**config.mk**
```make
export PLATFORM = ihp-sg13g2
export DESIGN_NAME = vga_rx_monitor
export DESIGN_NICKNAME = d
export VERILOG_FILES = /design/src/rtl/vga_rx_monitor.sv
export SDC_FILE = /design/constraint.sdc
export NUM_CORES = 1
export LEC_CHECK = 0
export BUFFER_PORTS_ARGS = -buffer_cell sg13g2_buf_2
export CAP_MARGIN = 20
export CORE_MARGIN = 25
export CORE_UTILIZATION = 60
export DETAILED_ROUTE_END_ITERATION = 6
export GPL_ROUTABILITY_DRIVEN = 0
export PLACE_DENSITY = 0.82
export SLEW_MARGIN = 15
export SYNTH_ARGS = -nofsm -noshare
export SYNTH_HDL_FRONTEND = slang
export SYNTH_SLANG_ARGS = --single-unit
```
**constraint.sdc**
```tcl
create_clock -name clk_50M -period 5.04 [get_ports clk_50M]
set_clock_uncertainty 0.1 [all_clocks]
set_input_delay 1.008 -clock clk_50M [delete_from_list [all_inputs] [get_ports clk_50M]]
set_output_delay 1.008 -clock clk_50M [all_outputs]
set_load 0.05 [all_outputs]
```
**src/rtl/vga_rx_monitor.sv**
```systemverilog
// Receive-side checker for the VGA pixel stream: recovers active-pixel coordinates,
// measures line/frame geometry, locks to the expected timing and emits a per-frame RGB checksum.
module vga_rx_monitor #(
    parameter int H_DISPLAY   = 640,
    parameter int V_DISPLAY   = 480,
    parameter int H_TOTAL     = 800,
    parameter int V_TOTAL     = 525,
    parameter int LOCK_FRAMES = 2
) (
    input  logic        clk_50M,
    input  logic        reset,
    input  logic        pix_en,
    input  logic        hs,
    input  logic        vs,
    input  logic        blank,
    input  logic [23:0] rgb,
    output logic        rx_valid,
    output logic [9:0]  rx_x,
    output logic [9:0]  rx_y,
    output logic        locked,
    output logic        frame_done,
    output logic [15:0] frame_sum,
    output logic        err_timing,
    output logic        err_overflow,
    output logic [1:0]  state_dbg
);
    typedef enum logic [1:0] {
        ST_SEARCH  = 2'd0,
        ST_MEASURE = 2'd1,
        ST_LOCKED  = 2'd2
    } state_e;

    localparam logic [9:0] CNT_MAX = 10'h3FF;

    // Sample stage: current and previous qualified samples of the syncs.
    logic        hs_s_q, hs_p_q, vs_s_q, vs_p_q, blank_s_q, smp_v_q;
    logic [23:0] rgb_s_q;

    state_e      state_q, state_d;
    logic [9:0]  h_cnt_q, h_cnt_d, x_cnt_q, x_cnt_d;
    logic [9:0]  v_cnt_q, v_cnt_d, y_cnt_q, y_cnt_d;
    logic [15:0] sum_q, sum_d;
    logic        bad_q, bad_d;
    logic [2:0]  match_q, match_d;

    logic        rx_valid_q, rx_valid_d, locked_q, locked_d;
    logic        frame_done_q, frame_done_d, err_timing_q, err_timing_d;
    logic        err_overflow_q, err_overflow_d;
    logic [9:0]  rx_x_q, rx_x_d, rx_y_q, rx_y_d;
    logic [15:0] frame_sum_q, frame_sum_d;

    logic        line_start, frame_start, line_bad, frame_bad, ovf;
    logic [9:0]  h_base, x_base, v_base;
    logic [15:0] sum_base;

    function automatic logic [9:0] sat_inc(input logic [9:0] v);
        return (v == CNT_MAX) ? v : v + 10'd1;
    endfunction

    always_ff @(posedge clk_50M or negedge reset) begin
        if (!reset) begin
            hs_s_q    <= 1'b1;
            hs_p_q    <= 1'b1;
            vs_s_q    <= 1'b1;
            vs_p_q    <= 1'b1;
            blank_s_q <= 1'b0;
            rgb_s_q   <= '0;
            smp_v_q   <= 1'b0;
        end else begin
            smp_v_q <= pix_en;
            if (pix_en) begin
                hs_p_q    <= hs_s_q;
                hs_s_q    <= hs;
                vs_p_q    <= vs_s_q;
                vs_s_q    <= vs;
                blank_s_q <= blank;
                rgb_s_q   <= rgb;
            end
        end
    end

    always_comb begin
        state_d        = state_q;
        h_cnt_d        = h_cnt_q;
        x_cnt_d        = x_cnt_q;
        v_cnt_d        = v_cnt_q;
        y_cnt_d        = y_cnt_q;
        sum_d          = sum_q;
        bad_d          = bad_q;
        match_d        = match_q;
        rx_valid_d     = 1'b0;
        frame_done_d   = 1'b0;
        err_timing_d   = 1'b0;
        err_overflow_d = 1'b0;
        rx_x_d         = rx_x_q;
        rx_y_d         = rx_y_q;
        frame_sum_d    = frame_sum_q;
        locked_d       = locked_q;
        line_start     = hs_p_q & ~hs_s_q;
        frame_start    = vs_p_q & ~vs_s_q;
        line_bad       = (h_cnt_q != 10'(H_TOTAL)) ||
                         ((x_cnt_q != '0) && (x_cnt_q != 10'(H_DISPLAY)));
        frame_bad      = 1'b0;
        ovf            = 1'b0;
        h_base         = h_cnt_q;
        x_base         = x_cnt_q;
        v_base         = v_cnt_q;
        sum_base       = sum_q;

        if (smp_v_q) begin
            // The closing line is booked to the old frame before any frame check.
            if (line_start) begin
                bad_d = bad_q | line_bad;
                if (x_cnt_q != '0) y_cnt_d = sat_inc(y_cnt_q);
                if (state_q == ST_LOCKED && line_bad) begin
                    err_timing_d = 1'b1;
                    state_d      = ST_MEASURE;
                    match_d      = '0;
                end
            end
            if (frame_start) begin
                frame_bad = bad_d || (v_cnt_q != 10'(V_TOTAL)) || (y_cnt_d != 10'(V_DISPLAY));
                if (state_q == ST_SEARCH) begin
                    state_d = ST_MEASURE;
                    match_d = '0;
                end else begin
                    frame_done_d = 1'b1;
                    frame_sum_d  = sum_q;
                    if (frame_bad) begin
                        err_timing_d = 1'b1;
                        state_d      = ST_MEASURE;
                        match_d      = '0;
                    end else if (state_q == ST_MEASURE) begin
                        match_d = match_q + 3'd1;
                        if (match_d == 3'(LOCK_FRAMES)) state_d = ST_LOCKED;
                    end
                end
                bad_d    = 1'b0;
                y_cnt_d  = '0;
                v_base   = '0;
                sum_base = '0;
            end
            if (line_start) begin
                v_cnt_d = sat_inc(v_base);
                ovf     = (v_cnt_d == CNT_MAX) && (v_base != CNT_MAX);
                h_base  = '0;
                x_base  = '0;
            end else begin
                v_cnt_d = v_base;
            end
            h_cnt_d = sat_inc(h_base);
            if (h_cnt_d == CNT_MAX && h_base != CNT_MAX) ovf = 1'b1;
            x_cnt_d = blank_s_q ? sat_inc(x_base) : x_base;
            sum_d   = sum_base;
            // Pixels are only accepted once the block has seen a frame start.
            if (blank_s_q && state_q != ST_SEARCH) begin
                rx_valid_d = 1'b1;
                rx_x_d     = x_base;
                rx_y_d     = y_cnt_d;
                sum_d      = sum_base + 16'(rgb_s_q[23:16]) + 16'(rgb_s_q[15:8]) + 16'(rgb_s_q[7:0]);
            end
            if (ovf) begin
                err_overflow_d = 1'b1;
                state_d        = ST_SEARCH;
                match_d        = '0;
            end
            locked_d = (state_d == ST_LOCKED);
        end
    end

    always_ff @(posedge clk_50M or negedge reset) begin
        if (!reset) begin
            state_q        <= ST_SEARCH;
            h_cnt_q        <= '0;
            x_cnt_q        <= '0;
            v_cnt_q        <= '0;
            y_cnt_q        <= '0;
            sum_q          <= '0;
            bad_q          <= 1'b0;
            match_q        <= '0;
            rx_valid_q     <= 1'b0;
            rx_x_q         <= '0;
            rx_y_q         <= '0;
            locked_q       <= 1'b0;
            frame_done_q   <= 1'b0;
            frame_sum_q    <= '0;
            err_timing_q   <= 1'b0;
            err_overflow_q <= 1'b0;
        end else begin
            state_q        <= state_d;
            h_cnt_q        <= h_cnt_d;
            x_cnt_q        <= x_cnt_d;
            v_cnt_q        <= v_cnt_d;
            y_cnt_q        <= y_cnt_d;
            sum_q          <= sum_d;
            bad_q          <= bad_d;
            match_q        <= match_d;
            rx_valid_q     <= rx_valid_d;
            rx_x_q         <= rx_x_d;
            rx_y_q         <= rx_y_d;
            locked_q       <= locked_d;
            frame_done_q   <= frame_done_d;
            frame_sum_q    <= frame_sum_d;
            err_timing_q   <= err_timing_d;
            err_overflow_q <= err_overflow_d;
        end
    end

    assign rx_valid     = rx_valid_q;
    assign rx_x         = rx_x_q;
    assign rx_y         = rx_y_q;
    assign locked       = locked_q;
    assign frame_done   = frame_done_q;
    assign frame_sum    = frame_sum_q;
    assign err_timing   = err_timing_q;
    assign err_overflow = err_overflow_q;
    assign state_dbg    = state_q;
endmodule

```
* Yosys cells after proc, flatten, opt, wreduce, memory -nomap -nowiden *
Index checks and enable logic that the tools add are counted.

storage, ports and cells
  output and inout bits = 43
  register bits = 133
  word-level logic and storage cells = 120

operators by class
  reductions and logical operators = 13
  mux-type cells = 54
  bitwise operators = 6
  equal/unequal tests = 16
  add/sub/neg operators = 8

operators with widths
  operator                                                                  number
  10-bit 2-to-1 mux                                                         16
  10-bit == test, second input constant                                     6
  10-bit inequality test, second input constant                             5
  16-bit by 8-bit adder with 16-bit output                                  3
  16-bit 2-to-1 mux                                                         3
  10-bit by 1-bit adder with 10-bit output, second input constant           4
  3-bit 2-to-1 mux                                                          7
  1-bit 2-to-1 mux                                                          19
  2-bit 2-to-1 mux                                                          9
  10-bit by 9-bit inequality test with 1-bit output, second input constant  1
  10-bit nonzero test                                                       1
  1-bit logical AND                                                         5
  2-bit == test, second input constant                                      2
  3-bit by 1-bit adder with 3-bit output, second input constant             1
  3-bit by 2-bit == test with 1-bit output, second input constant           1
  1-bit logical OR                                                          3
  1-bit NOT                                                                 3
  3-bit AND reduction                                                       1
  1-bit AND                                                                 2
  2-bit by 1-bit == test with 1-bit output, second input constant           1
  2-bit logical NOT                                                         1
  2-bit AND reduction                                                       1
  2-bit nonzero test                                                        1
  1-bit OR                                                                  1

* Depth between registers and ports, before layout *
Gate-level depths: netlist of the first run.

  word-level depth = 14
  gate-level depth with buffers = 16
  mapped depth without buffers = 12

* Least setup slack after synthesis of the first run *
OpenSTA, ideal clock, no wires.

  path type = register -> register
  from = register rgb_s_q[11]
  to = register sum_q[12]
  setup time = 0.116 ns
  stages on the path, launching flop included = 15
  data required time = 4.824 ns
  period minus slack after synthesis = 2.110 ns
  arrival = 1.894 ns
  slack = 2.930 ns
  cells stage by stage = dfrbpq_1 -> xnor2_1 -> xnor2_1 -> a21oi_1 -> nor4_2 -> xor2_1 -> nand2_2 -> and4_1 -> or4_1 -> buf_4 -> a221oi_1 -> buf_4 -> o21ai_1 -> a21oi_1 -> or2_1

between the ends
  cells in the longest elaborated chain, start to end = 3

ends and longest elaborated chain
  item                                                   RTL line  text
  start, declared                                        37        logic [23:0] rgb_s_q;
  start signal, assigned                                 77        rgb_s_q <= rgb;
  16-bit by 8-bit adder with 16-bit output (2 in a row)  160       sum_d = sum_base + 16'(rgb_s_q[23:16]) + 16'(rgb_s_q[15:8]) + 16'(rgb_s_q[7:0]);
  16-bit 2-to-1 mux                                      156       if (blank_s_q && state_q != ST_SEARCH) begin
  end signal, assigned                                   195       sum_q <= sum_d;
  end, declared                                          42        logic [15:0] sum_q, sum_d;

No other way between the ends.
A chain may end at the register's enable or synchronous reset.

* Worst setup path after layout of the first run *
  from = register vs_p_q
  to = register sum_q[15]

between the ends
  cells in the longest elaborated chain, start to end = 7

ends and longest elaborated chain
  item                                                   RTL line  text
  start, declared                                        36        logic hs_s_q, hs_p_q, vs_s_q, vs_p_q, blank_s_q, smp_v_q;
  start signal, assigned                                 74        vs_p_q <= vs_s_q;
  1-bit AND (*)                                          100       frame_start = vs_p_q & ~vs_s_q;
  16-bit 2-to-1 mux (*)                                  121       if (frame_start) begin
  16-bit 2-to-1 mux (*)                                  110       if (smp_v_q) begin
  16-bit by 8-bit adder with 16-bit output (3 in a row)  160
  16-bit 2-to-1 mux (*)                                  156

Every way passes the cells marked *; elsewhere a longest branch is shown, timed or not. The select of a mux whose other input is x is not followed.

==> run_results.csv, run 1 <==
group,metric,value,unit
status,outcome,"finished, violations left",
status,violations,"max-fanout violations",
die,die_h,204,µm
detailed_routing,drt-total-wl,26600,µm
die,die_w,204,µm
cells_and_area,final_cells,1015,
synth,syn_avg_cell_area,15.9,µm²
cells_and_area,final_core_util,0.699,
detailed_routing,dr.pass1.iters,4,
synth,yosysTopAreaCell,"dfrbpq_1",
global_route,grt_use_total,0.0866,
sta,setup-tns-final,0,ns
setup_path,slowest_delay,0.26,ns
die,core,23200,µm²
sta,setup_violations,0,
sta,slew_viol_final,0,
cts,h-tree-depth,5,
synth,synth_top_area_share,0.459,
power_and_ir_drop,power.density,245,nW/µm²
die,num_rows,40,
sta,worst_pin_slew,0.386,ns
synth,synth_compound_area_frac,0.151,
cells_and_area,drive_gt1_frac,0.135,
detailed_routing,drc,0,
detailed_routing,routedWlPerCell,26.2,µm
cts,cts_buffers,49,
sta,min_period,2.70,ns
setup_path,required,5.19,ns
detailed_routing,drt_iter0_drc,479,
cells_and_area,syn2layout_area_growth,14.1,%
synth,yosysUniqueCellTypes,37,
sta,drv_fanout,1,
cts,cts_setup_buffers,0,
cells_and_area,seqCellArea,6520,µm²
global_route,antenna_found_initial,0,
synth,ys.warnings.count,1,
cts,cts.path.max_buffers,3,
synth,synth_comb_area_leader,"simple AND/OR/NAND/NOR gates",
power_and_ir_drop,power_leakage,547,nW
die,nWellTaps,0,
die,dieArea,41500,µm²
cells_and_area,nets,1042,
setup_path,critPathTopFamily,"simple AND/OR/NAND/NOR gates",
place,portBuffers,72,
global_route,grt_pass1_vias,6758,
cells_and_area,fillers,1071,
detailed_routing,antenna_left,0,
sta,hold_violations,0,
setup_path,timing.critical_path.buf_inv,3,
sta,rsz0062_at_grt,"false",
global_route,grt_pass1_wl,43000,µm
power_and_ir_drop,ir_drop,2720,µV
synth,synthSimpleGateAreaFrac,0.216,
sta,timing.slew.headroom,0.846,
synth,syn_nets,921,
sta,fin_crit_sh,0.537,
setup_path,path_common_cell,"buf_1",
setup_path,critPathCaptureType,"register",
setup_path,crit_fanout,8,
synth,synth_area_leaders,"dfrbpq_1, mux2_1, o21ai_1, nand2_1, a21oi_1",
global_route,overflow,0,
global_route,grt_max_degree,17,
setup_path,path_cells,"nand2b_2 > buf_1 > buf_1 > nand2_1 > nor3_1 > a21o_1 > a221oi_1 > o21ai_1 > and4_1 > or4_1 > a221oi_1 > buf_1 > nor2_2 > a21oi_1 > nand2b_1",
cts,cts_tree,"done",
synth,synth_xor_area_frac,0.0501,
cts,clk_latency,0.37,ns
die,boundaryPins,73,
cts,cts-root-buf,"buf_8",
setup_path,worst_path_max_delay_cell,"or4_1",
place,dp_hpwl,19400,µm
setup_path,worst_setup_path_start_kind,"register",
cells_and_area,num_antenna_cells,0,
detailed_routing,post_drt_via_cell_ratio,6.52,
setup_path,critPathKind,"reg -> reg",
detailed_routing,vias,6622,
flow_run,drv_cap,0,
cts,cts_hold_buf,0,
cells_and_area,multi_input_area,6820,µm²
place,dp.cells,961,
synth,netlist_instances,891,
cts,cts.sink_count,133,
synth,synth_common_cells,"dfrbpq_1, nand2_1, o21ai_1",
synth,synthMuxAreaShare,0.0641,
sta,hold-worst-slack,0.186,ns
setup_path,crit_arrival,2.85,ns
synth,seq_area_frac_synth,0.459,
hold_path,hold_path_class,"reg -> reg",
synth,synthesis.area,14200,µm²
cts,clkTransAtPathRegs,0.03,ns
cts,cts_resized,0,
synth,ys_seq_elements,133,
die,start_util,0.613,
synth,ys.flop_type,"dfrbpq_1",
sta,fmax,370,MHz
synth,synth_most_common_cell,"dfrbpq_1",
per-layer routing:
layer   wire (µm)  global-route usage  vias up
Metal1          -                   -     3441
Metal2      13500               0.210     3042
Metal3      12400               0.142      137
Metal4        707            0.000633        2
Metal5          3                   0        -
worst reg2reg max path, stage delays in order, from the launching register on:
cell      delay [ns]
dfrbpq_1        0.18
nand2b_2        0.15
buf_1           0.15
buf_1           0.15
nand2_1         0.13
nor3_1          0.07
a21o_1          0.12
a221oi_1        0.23
o21ai_1         0.19
and4_1          0.13
or4_1           0.26
a221oi_1        0.24
buf_1           0.22
nor2_2          0.09
a21oi_1         0.10
nand2b_1        0.08
final cells by class:
type / count / area share
multi-input combinational: 656 / 0.422
clock inverter: 5 / 0.00168
timing repair buffer: 136 / 0.0691
inverter: 36 / 0.0121
sequential: 133 / 0.403
clock buffer: 49 / 0.0930
per-stage QoR:
step           area (µm²)  setup WS (ns)  total power [mW]
2_1_floorplan       14200           2.93              2.44
4_1_cts             16200           2.38              3.97
5_1_grt             16200           2.13              4.13
3_5_place_dp        14600           2.39              2.63
3_3_place_gp        14600           2.55              2.61
6_report            16200           2.34              3.97
worst paths after layout:
path | endpoint | from | cells past startpoint | slack, ns
worst max-delay path | sum_q[15]$_DFFE_PN0P_ | vs_p_q$_DFFE_PN1P_ | 15 | 2.34
worst min-delay path | rx_y[9]$_DFFE_PN0P_ | rx_y[9]$_DFFE_PN0P_ | 2 | 0.19
worst max register to register | sum_q[15]$_DFFE_PN0P_ | vs_p_q$_DFFE_PN1P_ | 15 | 2.34
worst min register to register | rx_y[9]$_DFFE_PN0P_ | rx_y[9]$_DFFE_PN0P_ | 2 | 0.19
max in group asynchronous | rx_valid$_DFF_PN0_ | reset | 5 | 3.09
min in group asynchronous | y_cnt_q[9]$_DFFE_PN0P_ | reset | 1 | 0.80
cells by family after synthesis:
family / count (synthesis)
xor+xnor: 49
mux: 50
compound gates: 215
buf+inv: 102
flops: 133
simple gates: 342
sequential cells by signal (all words and copies together), names as in the netlist, 2 cells and up:
signal	flops
rgb_s_q	24
frame_sum	16
sum_q	16
h_cnt_q	10
rx_x	10
rx_y	10
v_cnt_q	10
x_cnt_q	10
y_cnt_q	10
match_q	3
state_dbg	2
where the power goes:
| part | internal (mW) | switching, mW |
|---|---|---|
| Combinational | 0.335 | 0.522 |
| Sequential | 1.66 | 0.115 |
| Clock | 0.942 | 0.387 |
placed cells by master (no fill, tap or decap), drive strengths merged, types with 23 or more instances in the layout:
| master | count |
|---|---|
| buf | 185 |
| dfrbpq | 133 |
| nand2 | 101 |
| o21ai | 88 |
| a21oi | 67 |
| nor2 | 65 |
| mux2 | 50 |
| inv | 41 |
| xnor2 | 35 |
| and2 | 30 |
| a21o | 28 |
| nand3 | 27 |
| a22oi | 23 |
Power figures use the tool's default switching activity.
==> run 2, diff against run 1 <==
--- a/config.mk
+++ b/config.mk
@@ -5,13 +5,14 @@
 export SDC_FILE = /design/constraint.sdc
 export NUM_CORES = 1
 export LEC_CHECK = 0
+export ABC_AREA = 1
 export BUFFER_PORTS_ARGS = -buffer_cell sg13g2_buf_2
 export CAP_MARGIN = 20
 export CORE_MARGIN = 25
 export CORE_UTILIZATION = 60
 export DETAILED_ROUTE_END_ITERATION = 6
 export GPL_ROUTABILITY_DRIVEN = 0
-export PLACE_DENSITY = 0.82
+export PLACE_DENSITY = 0.83
 export SLEW_MARGIN = 15
 export SYNTH_ARGS = -nofsm -noshare
 export SYNTH_HDL_FRONTEND = slang
==> constraint.sdc (replaced) <==
create_clock -name clk_50M -period 2.8 [get_ports clk_50M]
set_clock_uncertainty 0.1 [all_clocks]
set_input_delay 0.56 -clock clk_50M [delete_from_list [all_inputs] [get_ports clk_50M]]
set_output_delay 0.56 -clock clk_50M [all_outputs]
set_load 0.05 [all_outputs]
==> run_results.csv, run 2 <==
group,metric,value,unit
sta,fin_ws,0.407,ns
power_and_ir_drop,p_sw_frac,0.262,
hold_path,min-delay-start,"locked$_DFFE_PN0P_",
sta,setup-tns-final,0,ns
global_route,grt_use_total,0.0857,
power_and_ir_drop,p_switching,1.89,mW
place,dp_hpwl,18500,µm
sta,drv_fanout,1,
place,placed_area,14200,µm²
power_and_ir_drop,power.density,459,nW/µm²
setup_path,worst_path_max_delay_cell,"dfrbpq_1",
synth,synth_xor_area_frac,0.0490,
cells_and_area,final_cell_area,15800,µm²
synth,synthSimpleGateAreaFrac,0.219,
setup_path,critPathTopFamily,"simple AND/OR/NAND/NOR gates",
flow_run,drv_cap,0,
power_and_ir_drop,p_comb_frac,0.225,
sta,min_period,2.39,ns
global_route,overflow,0,
die,core,21900,µm²
cells_and_area,final_cells,1088,
detailed_routing,wl_metal2,12200,µm
synth,syn_nets,958,
cts,cts_setup_buffers,0,
power_and_ir_drop,ir_drop,7830,µV
synth,synth_common_cells,"dfrbpq_1, inv_1, nor2_1",
cells_and_area,layout_common_cells,"inv_1, dfrbpq_1, nor2_1, o21ai_1, nand2_1",
detailed_routing,post_drt_via_cell_ratio,5.98,
cts,cts-root-buf,"buf_8",
power_and_ir_drop,p_clk_frac,0.328,
cells_and_area,syn2layout_area_growth,18.3,%
synth,synthesis.area,13300,µm²
sta,hold-worst-slack,0.187,ns
detailed_routing,dr_wl_metal3,11500,µm
synth,synth_compound_area_frac,0.155,
global_route,grt_pass1_vias,6585,
setup_path,critPathCaptureType,"register",
die,boundaryPins,73,
cells_and_area,regMostFlops,"rgb_s_q",
cts,cts.sink_count,133,
cts,clk_latency,0.37,ns
detailed_routing,drt-total-wl,24800,µm
cells_and_area,final_core_util,0.721,
setup_path,crit_fanout,8,
sta,rsz0062_at_grt,"false",
place,dp.cells,1034,
synth,ys_seq_elements,133,
cts,cts_buffers,49,
status,violations,"max-fanout violations",
synth,seq_area_frac_synth,0.489,
setup_path,path_common_cell,"nand2_2",
synth,ys.flop_type,"dfrbpq_1",
synth,yosysTopAreaCell,"dfrbpq_1",
cells_and_area,num_antenna_cells,0,
sta,worst_pin_slew,0.314,ns
synth,synth_top_area_share,0.489,
global_route,grt_max_degree,17,
sta,timing.slew.headroom,0.875,
place,place_ws,0.459,ns
sta,fmax,418,MHz
detailed_routing,antenna_left,0,
setup_path,worst_setup_path_start_kind,"register",
cells_and_area,largest_reg_flops,24,
detailed_routing,drt_iter0_drc,356,
global_route,grt_pass1_wl,40200,µm
die,dieArea,39600,µm²
cells_and_area,drive_gt1_frac,0.163,
cts,clkTransAtPathRegs,0.02,ns
setup_path,slowest_delay,0.20,ns
sta,slew_viol_final,0,
status,outcome,"finished, violations left",
sta,setup_violations,0,
detailed_routing,dr.pass1.iters,5,
synth,synth_most_common_cell,"dfrbpq_1",
hold_path,hold_path_class,"reg -> reg",
global_route,antenna_found_initial,0,
synth,synth_area_leaders,"dfrbpq_1, o21ai_1, nor2_1, a21oi_1, nand2_1",
synth,syn_avg_cell_area,14.4,µm²
setup_path,critPathKind,"reg -> reg",
cts,cts_tree,"done",
die,die_h,199,µm
die,num_rows,39,
cells_and_area,nets,1115,
power_and_ir_drop,pwr-share-seq,0.446,
detailed_routing,highest_layer,"Metal5",
synth,ys.warnings.count,1,
setup_path,reg2reg_from,"vs_s_q$_DFFE_PN1P_",
synth,synthMuxAreaShare,0.0109,
cts,h-tree-depth,5,
die,nWellTaps,0,
cts,cts_resized,0,
detailed_routing,dr_wl_metal4,953,µm
detailed_routing,vias,6511,
setup_path,timing.critical_path.buf_inv,3,
cts,cts_hold_buf,0,
cells_and_area,final_common_cell,"inv_1",
power_and_ir_drop,power_leakage,496,nW
synth,netlist_instances,928,
setup_path,crit_arrival,2.54,ns
detailed_routing,routedWlPerCell,22.8,µm
sta,hold_violations,0,
setup_path,required,2.94,ns
die,die_w,199,µm
cts,cts.path.max_buffers,3,
die,start_util,0.609,
power_and_ir_drop,p_total,7.23,mW
sta,fin_crit_sh,0.855,
cells_and_area,fillers,994,
synth,synth_comb_area_leader,"simple AND/OR/NAND/NOR gates",
synth,yosysUniqueCellTypes,27,
place,portBuffers,72,
setup_path,startpoint,"vs_s_q$_DFFE_PN1P_",
power_and_ir_drop,power.internal,5.33,mW
detailed_routing,drc,0,
-- run 2: worst reg2reg max path: cells and delay by family (launching register included) --
family | cells | stage delay [ns]
flops | 1 | 0.20
buf+inv | 3 | 0.31
simple gates | 21 | 1.53
compound gates | 1 | 0.15
-- run 2: worst paths after layout --
check                                          to  slack (ns)  depth (start not counted)
min in group asynchronous  h_cnt_q[9]$_DFFE_PN0P_        0.36                          1
max reg2reg                 sum_q[15]$_DFFE_PN0P_        0.41                         25
min                            locked$_DFFE_PN0P_        0.19                          2
max                         sum_q[15]$_DFFE_PN0P_        0.41                         25
min reg2reg                    locked$_DFFE_PN0P_        0.19                          2
max in group asynchronous  h_cnt_q[7]$_DFFE_PN0P_        1.60                          4
-- run 2: area by class of cell --
cell class,instances,area [µm²],share of cell area
Inverter,142,797,0.0505
Clock buffer,49,1500,0.0955
Timing Repair Buffer,137,1130,0.0720
Clock inverter,5,27.2,0.00173
Sequential cell,133,6520,0.413
Multi-Input combinational cell,622,5780,0.367
-- run 2: metal layers --
| metal | GRT usage | vias to the layer above |
|---|---|---|
| Metal1 | - | 3429 |
| Metal2 | 0.205 | 2910 |
| Metal3 | 0.143 | 166 |
| Metal4 | 0.00101 | 6 |
| Metal5 | 0 | - |
-- run 2: cells by family (layout without fill, tap and decap cells) --
kind of cell / after synthesis / count (layout)
AO/OA/AOI/OAI: 218 / 218
XOR/XNOR: 45 / 45
buffers and inverters: 173 / 333
flip-flops: 133 / 133
multiplexers: 8 / 8
AND/OR/NAND/NOR: 351 / 351
-- run 2: power by group through the flow --
| stage | logic, mW | clock network (mW) | registers, mW |
|---|---|---|---|
| after detailed placement | 1.62 | 0 | 3.24 |
| after global placement | 1.59 | 0 | 3.23 |
| after CTS | 1.64 | 2.39 | 3.23 |
| after global routing | 1.80 | 2.49 | 3.26 |
| after floorplan | 0.892 | 0 | 3.53 |
| final | 1.63 | 2.37 | 3.23 |
==> run 3, diff against run 2 <==
--- a/config.mk
+++ b/config.mk
@@ -13,6 +13,8 @@
 export DETAILED_ROUTE_END_ITERATION = 6
 export GPL_ROUTABILITY_DRIVEN = 0
 export PLACE_DENSITY = 0.83
+export RECOVER_POWER = 25
+export SKIP_LAST_GASP = 1
 export SLEW_MARGIN = 15
 export SYNTH_ARGS = -nofsm -noshare
 export SYNTH_HDL_FRONTEND = slang
==> run_results.csv, run 3 (synthesis gave the netlist of run 2 again) <==
group,metric,value,unit
status,outcome,"finished, violations left",
status,violations,"max-fanout violations",
detailed_routing,routedWlPerCell,22.7,µm
die,boundaryPins,73,
sta,timing.slew.headroom,0.875,
sta,min_period,2.39,ns
die,start_util,0.609,
setup_path,crit_arrival,2.54,ns
cells_and_area,fillers,997,
detailed_routing,antenna_left,0,
power_and_ir_drop,ir_drop,7820,µV
die,die_w,199,µm
cells_and_area,layout_common_cells,"inv_1, dfrbpq_1, nor2_1, o21ai_1, nand2_1",
detailed_routing,drc,0,
die,die_h,199,µm
cells_and_area,regMostFlops,"rgb_s_q",
place,portBuffers,72,
sta,rsz0062_at_grt,"false",
global_route,overflow,0,
power_and_ir_drop,p_clk_frac,0.328,
flow_run,drv_cap,0,
sta,drv_fanout,1,
sta,setup-tns-final,0,ns
cts,clk_latency,0.37,ns
cells_and_area,num_antenna_cells,0,
die,num_rows,39,
setup_path,slowest_delay,0.20,ns
setup_path,critPathTopFamily,"simple AND/OR/NAND/NOR gates",
power_and_ir_drop,power.density,459,nW/µm²
cells_and_area,seqCellArea,6520,µm²
setup_path,timing.critical_path.buf_inv,3,
hold_path,hold_path_class,"reg -> reg",
global_route,grt_pass1_wl,40200,µm
setup_path,worst_path_max_delay_cell,"dfrbpq_1",
sta,setup_violations,0,
sta,worst_pin_slew,0.313,ns
power_and_ir_drop,p_total,7.23,mW
cts,cts_setup_buffers,0,
cts,h-tree-depth,5,
cells_and_area,drive_gt1_frac,0.159,
global_route,grt_pass1_vias,6585,
sta,fin_crit_sh,0.855,
sta,hold_violations,0,
power_and_ir_drop,p_comb_frac,0.225,
sta,slew_viol_final,0,
power_and_ir_drop,power.internal,5.33,mW
power_and_ir_drop,p_switching,1.90,mW
detailed_routing,post_drt_via_cell_ratio,5.99,
cts,cts.path.max_buffers,3,
cells_and_area,largest_reg_flops,24,
detailed_routing,drt_iter0_drc,356,
cts,cts.sink_count,133,
setup_path,worst_setup_path_start_kind,"register",
detailed_routing,drt-total-wl,24700,µm
cts,cts_resized,0,
cells_and_area,multi_input_area,5780,µm²
global_route,grt_use_total,0.0857,
setup_path,crit_fanout,8,
power_and_ir_drop,pwr-share-seq,0.446,
global_route,antenna_found_initial,0,
sta,fmax,418,MHz
die,core,21900,µm²
power_and_ir_drop,p_sw_frac,0.262,
power_and_ir_drop,power_leakage,496,nW
cts,cts_tree,"done",
cts,clkTransAtPathRegs,0.02,ns
detailed_routing,vias,6515,
place,dp_hpwl,18500,µm
setup_path,critPathCaptureType,"register",
setup_path,required,2.94,ns
cells_and_area,syn2layout_area_growth,18.2,%
cts,cts_buffers,49,
setup_path,path_common_cell,"nand2_2",
die,nWellTaps,0,
detailed_routing,dr.pass1.iters,5,
die,dieArea,39600,µm²
global_route,grt_max_degree,17,
cts,cts-root-buf,"buf_8",
cells_and_area,nets,1115,
cts,cts_hold_buf,0,
cells_and_area,final_common_cell,"inv_1",
setup_path,critPathKind,"reg -> reg",
-- run 3: layout make-up --
type                            instances  area share
Multi-Input combinational cell        622       0.367
Clock inverter                          5     0.00173
Sequential cell                       133       0.414
Clock buffer                           49      0.0955
Timing Repair Buffer                  137      0.0712
Inverter                              142      0.0506
-- run 3: per-stage QoR --
stage	instances	util	setup WS, ns	cell area, µm²	hold WS [ns]
final	1088	0.720	0.406	15700	0.187
after global placement	1034	0.651	0.595	14200	0.178
after global routing	1088	0.720	0.175	15700	0.201
after detailed placement	1034	0.651	0.459	14200	0.177
after floorplan	928	-	0.800	13300	0.162
after CTS	1088	0.721	0.439	15800	0.183
-- run 3: power groups by stage --
| stage | sequential (mW) | combinational [mW] | clock (mW) |
|---|---|---|---|
| floorplan | 3.53 | 0.892 | 0 |
| global placement | 3.23 | 1.59 | 0 |
| detailed placement | 3.24 | 1.62 | 0 |
| CTS | 3.23 | 1.64 | 2.39 |
| global route | 3.26 | 1.80 | 2.49 |
| finish | 3.23 | 1.63 | 2.37 |
-- run 3: per-layer routing --
layer	global-route usage	wire length, µm	vias up	share of wire
Metal1	-	-	3427	-
Metal2	0.205	12200	2914	0.49
Metal3	0.143	11500	167	0.47
Metal4	0.00101	998	7	0.040
Metal5	0	38	-	0.0015
-- run 3: final timing paths --
| path | from | to | slack, ns | cells after the start |
|---|---|---|---|---|
| max | vs_s_q$_DFFE_PN1P_ | sum_q[15]$_DFFE_PN0P_ | 0.41 | 25 |
| min | locked$_DFFE_PN0P_ | locked$_DFFE_PN0P_ | 0.19 | 2 |
| max reg2reg | vs_s_q$_DFFE_PN1P_ | sum_q[15]$_DFFE_PN0P_ | 0.41 | 25 |
| min reg2reg | locked$_DFFE_PN0P_ | locked$_DFFE_PN0P_ | 0.19 | 2 |
| max in group asynchronous | reset | rgb_s_q[5]$_DFFE_PN0P_ | 1.42 | 4 |
| min in group asynchronous | reset | h_cnt_q[9]$_DFFE_PN0P_ | 0.46 | 1 |
-- run 3: worst reg2reg max path: stages, from the launching register on --
cell      delay (ns)
dfrbpq_1        0.20
nand2_2         0.15
inv_4           0.08
buf_1           0.17
nor2_1          0.11
inv_1           0.06
nand3_1         0.08
nand2_1         0.06
nor2_1          0.05
o21ai_1         0.15
nand2_2         0.08
nand2_2         0.05
nand2_2         0.05
nand2_2         0.05
nand2_2         0.05
nand2_2         0.05
nand2_2         0.05
nand2_2         0.05
nand2_2         0.05
nand2_2         0.04
nand2_2         0.05
nand2_2         0.05
nand3_1         0.14
nor2_2          0.15
nand3_1         0.12
nand2_2         0.05
